===== config.mk =====
export PLATFORM = ihp-sg13g2
export DESIGN_NAME = cursor_input_ctrl
export DESIGN_NICKNAME = d
export VERILOG_FILES = /design/src/rtl/cursor_input_ctrl.sv
export SDC_FILE = /design/constraint.sdc
export NUM_CORES = 1
export LEC_CHECK = 0
export ABC_AREA = 1
export BUFFER_PORTS_ARGS = -buffer_cell sg13g2_buf_2
export CAP_MARGIN = 40
export CELL_PAD_IN_SITES_DETAIL_PLACEMENT = 1
export CELL_PAD_IN_SITES_GLOBAL_PLACEMENT = 1
export CORE_ASPECT_RATIO = 0.7
export CORE_MARGIN = 22
export CORE_UTILIZATION = 53
export CTS_CLUSTER_DIAMETER = 60
export DETAILED_ROUTE_END_ITERATION = 12
export PLACE_DENSITY_LB_ADDON = 0.08
export SLEW_MARGIN = 20
export SYNTH_ARGS = -nofsm -noshare
export SYNTH_HDL_FRONTEND = slang
export SYNTH_SLANG_ARGS = --single-unit

===== constraint.sdc =====
create_clock -name clk -period 4.6 [get_ports clk]
set_clock_uncertainty 0.15 [all_clocks]
set_input_delay 0.23 -clock clk [delete_from_list [all_inputs] [get_ports clk]]
set_output_delay 0.23 -clock clk [all_outputs]
set_load 0.02 [all_outputs]

===== src/rtl/cursor_input_ctrl.sv =====
// cursor_input_ctrl
// Front end for the tic-tac-toe core. It synchronizes and debounces six raw
// push-buttons and moves a 3x3 cursor that wraps at the edges. It also issues
// single-cycle place and clear strobes. Moves and places are ignored while the
// core shows its score screen.
//
// Ports:
//   clk, rst        system clock, synchronous active-high reset
//   btn_up/down/left/right  raw cursor buttons (async, active-high)
//   btn_center      raw place button
//   btn_clear       raw board-clear button
//   mode_in         core mode: 0 = game, 1 = score screen
//   cursor_pos      selected cell, row*3+col (0..8)
//   set_pulse       one-cycle place strobe, aligned with the cell it refers to
//   clear_pulse     one-cycle board-clear strobe
module cursor_input_ctrl #(
  parameter int unsigned DEBOUNCE_CYCLES = 500000,
  parameter int unsigned CNT_W           = 20
) (
  input  logic       clk,
  input  logic       rst,
  input  logic       btn_up,
  input  logic       btn_down,
  input  logic       btn_left,
  input  logic       btn_right,
  input  logic       btn_center,
  input  logic       btn_clear,
  input  logic       mode_in,
  output logic [3:0] cursor_pos,
  output logic       set_pulse,
  output logic       clear_pulse
);

  localparam int unsigned NB = 6;
  localparam int unsigned B_UP     = 0;
  localparam int unsigned B_DOWN   = 1;
  localparam int unsigned B_LEFT   = 2;
  localparam int unsigned B_RIGHT  = 3;
  localparam int unsigned B_CENTER = 4;
  localparam int unsigned B_CLEAR  = 5;

  localparam logic [CNT_W-1:0] CNT_LAST = CNT_W'(DEBOUNCE_CYCLES - 1);

  logic [NB-1:0]    raw;
  logic [NB-1:0]    s1, s2;
  logic [NB-1:0]    stable, stable_d;
  logic [NB-1:0]    evt_q;
  logic [CNT_W-1:0] cnt [NB];

  logic [1:0] row, col, row_n, col_n;
  logic       set_n, clr_n;

  assign raw = {btn_clear, btn_center, btn_right, btn_left, btn_down, btn_up};

  function automatic logic [1:0] inc3(input logic [1:0] v);
    return (v == 2'd2) ? 2'd0 : v + 2'd1;
  endfunction

  function automatic logic [1:0] dec3(input logic [1:0] v);
    return (v == 2'd0) ? 2'd2 : v - 2'd1;
  endfunction

  // Synchronizer, debounce and press detection for all buttons.
  // The press is registered once more (evt_q) so the strobe/cursor update
  // lands DEBOUNCE_CYCLES+3 edges after the raw level is first sampled.
  always_ff @(posedge clk) begin
    if (rst) begin
      s1       <= '0;
      s2       <= '0;
      stable   <= '0;
      stable_d <= '0;
      evt_q    <= '0;
      for (int unsigned i = 0; i < NB; i++) begin
        cnt[i] <= '0;
      end
    end else begin
      s1       <= raw;
      s2       <= s1;
      stable_d <= stable;
      evt_q    <= stable & ~stable_d;
      for (int unsigned i = 0; i < NB; i++) begin
        if (s2[i] == stable[i]) begin
          cnt[i] <= '0;
        end else if (cnt[i] == CNT_LAST) begin
          stable[i] <= s2[i];
          cnt[i]    <= '0;
        end else begin
          cnt[i] <= cnt[i] + 1'b1;
        end
      end
    end
  end

  // Clear overrides everything; a place blocks any move in the same cycle so
  // the strobe is paired with the cell that was selected when it was pressed.
  always_comb begin
    row_n = row;
    col_n = col;
    set_n = 1'b0;
    clr_n = 1'b0;
    if (evt_q[B_CLEAR]) begin
      clr_n = 1'b1;
      row_n = 2'd1;
      col_n = 2'd1;
    end else if (!mode_in) begin
      if (evt_q[B_CENTER]) begin
        set_n = 1'b1;
      end else if (evt_q[B_UP]) begin
        row_n = dec3(row);
      end else if (evt_q[B_DOWN]) begin
        row_n = inc3(row);
      end else if (evt_q[B_LEFT]) begin
        col_n = dec3(col);
      end else if (evt_q[B_RIGHT]) begin
        col_n = inc3(col);
      end
    end
  end

  always_ff @(posedge clk) begin
    if (rst) begin
      row         <= 2'd1;
      col         <= 2'd1;
      cursor_pos  <= 4'd4;
      set_pulse   <= 1'b0;
      clear_pulse <= 1'b0;
    end else begin
      row         <= row_n;
      col         <= col_n;
      cursor_pos  <= {2'b00, row_n} * 4'd3 + {2'b00, col_n};
      set_pulse   <= set_n;
      clear_pulse <= clr_n;
    end
  end

endmodule


==> flow_results.org <==
** Routing
- DRC Markers :: 0
- The detailed router placed 5560 vias in this run.
- The first routing iteration left approximately 280 violations.
- After detailed routing, the average wire length per cell comes to between 20 and 25 um.
- Detailed-routing iteration count for the pre-antenna-repair pass :: 4
- Using the TritonRoute via totals, the vias-per-cell ratio works out to between 5 and 6.
- Number of nets with antenna violations after detailed routing :: 0
- Final routed wirelength across all metal layers :: roughly 22000 um

** Worst hold path
- Hold path start :: stable_d[0]
- In this run the worst hold path is classified as flip-flop to flip-flop.
- Worst hold path depth :: 1
- The path with the worst hold slack has its endpoint at evt_q[0].

** Floorplanning
- DIE HEIGHT :: between 150 and 200 um
- Placeable core region :: 0.0241 sq mm
- The flow inserted 0 tap cells.
- Io pins :: 15
- Area enclosed by the die boundary :: ~0.04 sq mm
- Standard-cell rows :: 34
- Effective utilization at floorplan :: 0.543
- The floorplan step set the die width to around 230 um.

** GRT
- Largest net degree at the start of global routing :: 17
- Summed over all layers, the global routing overflow is 0.
- In the global route stage, overall resource usage came out at 0.0739.
- The first global-routing pass estimated between 30000 and 40000 um of wire.
- The number of global-route vias before repair was around 6000.
- The number of antenna violations at the first check in global routing is 0.

** Pwr
- IR analysis of the VDD net gives a maximum drop of 2290 uV.
- Total leakage power :: approximately 470 nW
- For this design the ratio of total power to cell area is 213 mW/mm^2.

** Clock network
- Worst-skew pair later-pin latency :: between 0.3 and 0.4 ns
- Clock tree synthesis inserted a total of just under 50 buffers.
- Clock Sinks :: 160
- Number of buffers on the longest clock path :: 3
- Post-CTS Repair Setup Buffers :: 0
- Count of H-tree levels built during CTS :: 5
- Clk slew on worst S/H paths :: about 0.03 ns
- Root Buffer :: sg13g2_buf_8
- Clock tree from TritonCTS :: built

** Place
- Setup slack at placement :: between 2 and 2.5 ns
- Port buffering added 14 buffers.
- Half-perimeter wire length of the detailed placement result :: approximately 16000 um
- Number of instances in the placed design :: 980
- RePlAce Congestion :: 0.480

** Setup path
- STA classifies the critical path startpoint as a flip-flop.
- CP Data Arrival Time :: around 2.2 ns
- RR Endpoint :: cnt[4][17]
- The largest single stage delay on the critical path is about 0.21 ns.
- Slowest cell on crit path :: sg13g2_nand3_1
- For the worst setup path, the data required time is roughly 4.7 ns.
- Origin of the critical flop-to-flop path :: cnt[4][0]
- The signal on the critical path passes through nand2_2, nor2b_2, nand2_2, nor2b_2, nand2_1, nor2b_2, nand2_2, nor3_2, nand3_1, nor3_2, nand2_1, nor2_2, and2_1, nor2_1, nor2_1.
- The worst setup path is captured at a flip-flop.
- Maximum net fanout on the critical path :: 6
- Register-to-Register Setup Slack :: about 2.5 ns
- The critical path in this run is classified as flip-flop to flip-flop.
- The worst register-to-register path has a depth of 15.

** Layout
- The net count of the finished layout is roughly 1000.
- Area growth, synth to finish :: 22.7%
- Fill cell total of the finished layout :: 1522
- Registers take slightly below 0.008 sq mm.
- Share of final-layout standard cells stronger than drive strength 1 :: 0.112
- In the final layout, the multi-input gates occupy 0.00452 sq mm.
- Number of diodes added for antenna fixing :: 0
- After the flow finishes, the layout carries non-filler instances totaling between 1000 and 1500.

** Synthesis
- The largest total area in the synthesized netlist belongs to sg13g2_dfrbpq_1.
- Number of standard cells after synthesis :: 800
- Number of synthesized register bits :: 160
- Total number of yosys warnings :: 1
- Synthesis instantiated 25 different standard cells from the library.
- Of the post-synthesis cell area, the dominant cell type holds 0.599.
- A synthesized cell averages approximately 16 sq um.
- Mapped Area :: about 0.013 sq mm
- In the post-synthesis netlist, the biggest area contributors are sg13g2_dfrbpq_1, sg13g2_nor2_1, sg13g2_nor3_1.
- For this run, the register share of the synthesized area comes to 0.599.

** Outcome
- The final reports fail on fanout limit.
- The flow ran to the end, but the final reports show violations.

** STA
- Final hold violation count :: 0
- Share of the clock period used by the worst path :: 0.457
- Relative max-transition margin :: 0.890
- Slew of the pin with the lowest slew margin :: approximately 0.28 ns
- The max-fanout violation count was 1.
- Final critical delay including setup and external delays :: about 2.1 ns
- Setup total negative slack on the finished layout was measured at 0 ns.
- Setup WS post-layout :: about 2.5 ns
- Setup violations, final :: 0
- The max-slew violation total from the final report is 0.
- Setup repair after global routing missed its margin :: false
- Fmax :: about 480 MHz

** Flow run
- The tool flagged a number of max-cap violations equal to 0.
-- routing by layer --
metal	GRT usage	wire length (um)
Metal5	0	0
Metal3	0.102	8230
Metal4	0	230
Metal2	0.207	13400
-- cell type report --
type | instances | share of cell area
Clock buffer | 49 | 0.0937
Inverter | 118 | 0.0400
Multi-Input combinational cell | 510 | 0.281
Sequential cell | 160 | 0.488
Tie cell | 160 | 0.0723
Timing Repair Buffer | 40 | 0.0242
-- registers in the layout, summed over array words and instances, names as in the netlist --
| signal | flops |
|---|---|
| col | 2 |
| set_pulse | 1 |
| cnt | 120 |
| s1 | 6 |
| stable_d | 6 |
| s2 | 6 |
| clear_pulse | 1 |
| cursor_pos | 4 |
| stable | 6 |
| evt_q | 6 |
| row | 2 |
-- synth_stat cells --
cell / n
sg13g2_nand2_2: 17
sg13g2_a21oi_1: 18
sg13g2_nand2b_1: 1
sg13g2_tiehi: 1
sg13g2_nor4_2: 1
sg13g2_xnor2_1: 3
sg13g2_inv_1: 118
sg13g2_nor3_1: 111
sg13g2_and2_1: 4
sg13g2_nand2_1: 59
sg13g2_nor2_1: 165
sg13g2_nor4_1: 11
sg13g2_nand4_1: 13
sg13g2_nand3_1: 16
sg13g2_a21o_1: 2
sg13g2_nor3_2: 13
sg13g2_nor2b_2: 16
sg13g2_nor2_2: 6
sg13g2_a22oi_1: 1
sg13g2_nor2b_1: 25
sg13g2_dfrbpq_1: 160
sg13g2_buf_1: 11
sg13g2_and4_1: 1
sg13g2_xor2_1: 3
sg13g2_o21ai_1: 24
-- logic make-up (layout without fill, tap and decap cells) --
family / Yosys count / in the layout / synth area share
other: 1 / 160 / 0.000555
xor gates and xnor gates: 6 / 6 / 0.00666
DFF: 160 / 160 / 0.599
buffers and inverters: 129 / 207 / 0.0552
AOI/OAI and AO/OA: 45 / 45 / 0.0319
and+or+nand+nor: 459 / 459 / 0.307
-- where the power goes --
group	switching, mW	internal (mW)
combinational	0.0368	0.0150
clock	0.448	1.03
sequential	0.00335	1.89
total	0.488	2.94
-- per-stage QoR --
stage          cell area, sq um  utilization  power (mW)  hold WS [ns]
2_1_floorplan             14200            -        1.94        0.0718
3_3_place_gp              14400        0.598        1.95        0.0775
3_5_place_dp              14400        0.598        1.96        0.0794
4_1_cts                   16100        0.665        3.44        0.0838
5_1_grt                   16100        0.665        3.52        0.0898
6_report                  16100        0.665        3.43        0.0819
-- cells in the final DEF, fill, tap and decap left out --
cell,n
sg13g2_a21o_1,2
sg13g2_a21oi_1,18
sg13g2_a22oi_1,1
sg13g2_and2_1,4
sg13g2_and4_1,1
sg13g2_buf_1,18
sg13g2_buf_16,16
sg13g2_buf_2,14
sg13g2_buf_8,33
sg13g2_dfrbpq_1,160
sg13g2_dlygate4sd3_1,8
sg13g2_inv_1,118
sg13g2_nand2_1,59
sg13g2_nand2_2,17
sg13g2_nand2b_1,1
sg13g2_nand3_1,16
sg13g2_nand4_1,13
sg13g2_nor2_1,165
sg13g2_nor2_2,6
sg13g2_nor2b_1,25
sg13g2_nor2b_2,16
sg13g2_nor3_1,111
sg13g2_nor3_2,13
sg13g2_nor4_1,11
sg13g2_nor4_2,1
sg13g2_o21ai_1,24
sg13g2_tiehi,160
sg13g2_xnor2_1,3
sg13g2_xor2_1,3
-- critical path: cells and delay by family (launching register included) --
kind | cells | cell delay, ns
and+or+nand+nor | 15 | 1.63
DFF | 1 | 0.20
-- how the worst max path moves through the flow --
| stage | start | to | slack (ns) |
|---|---|---|---|
| 6_report | cnt[4][0] | cnt[4][17] | 2.50 |
| 5_1_grt | cnt[4][0] | cnt[4][17] | 2.28 |
| 4_1_cts | cnt[4][0] | cnt[4][17] | 2.48 |
| 3_5_place_dp | cnt[4][0] | cnt[4][17] | 2.48 |
| 3_3_place_gp | cnt[5][0] | cnt[5][19] | 2.66 |
| 2_1_floorplan | cnt[2][0] | cnt[2][19] | 2.88 |
-- repair_timing --
action,in CTS,in global routing
hold endpoints to repair,11,0
resized for setup,0,0
hold buffers,8,0
Note: power is estimated with default switching activity, not from simulation.
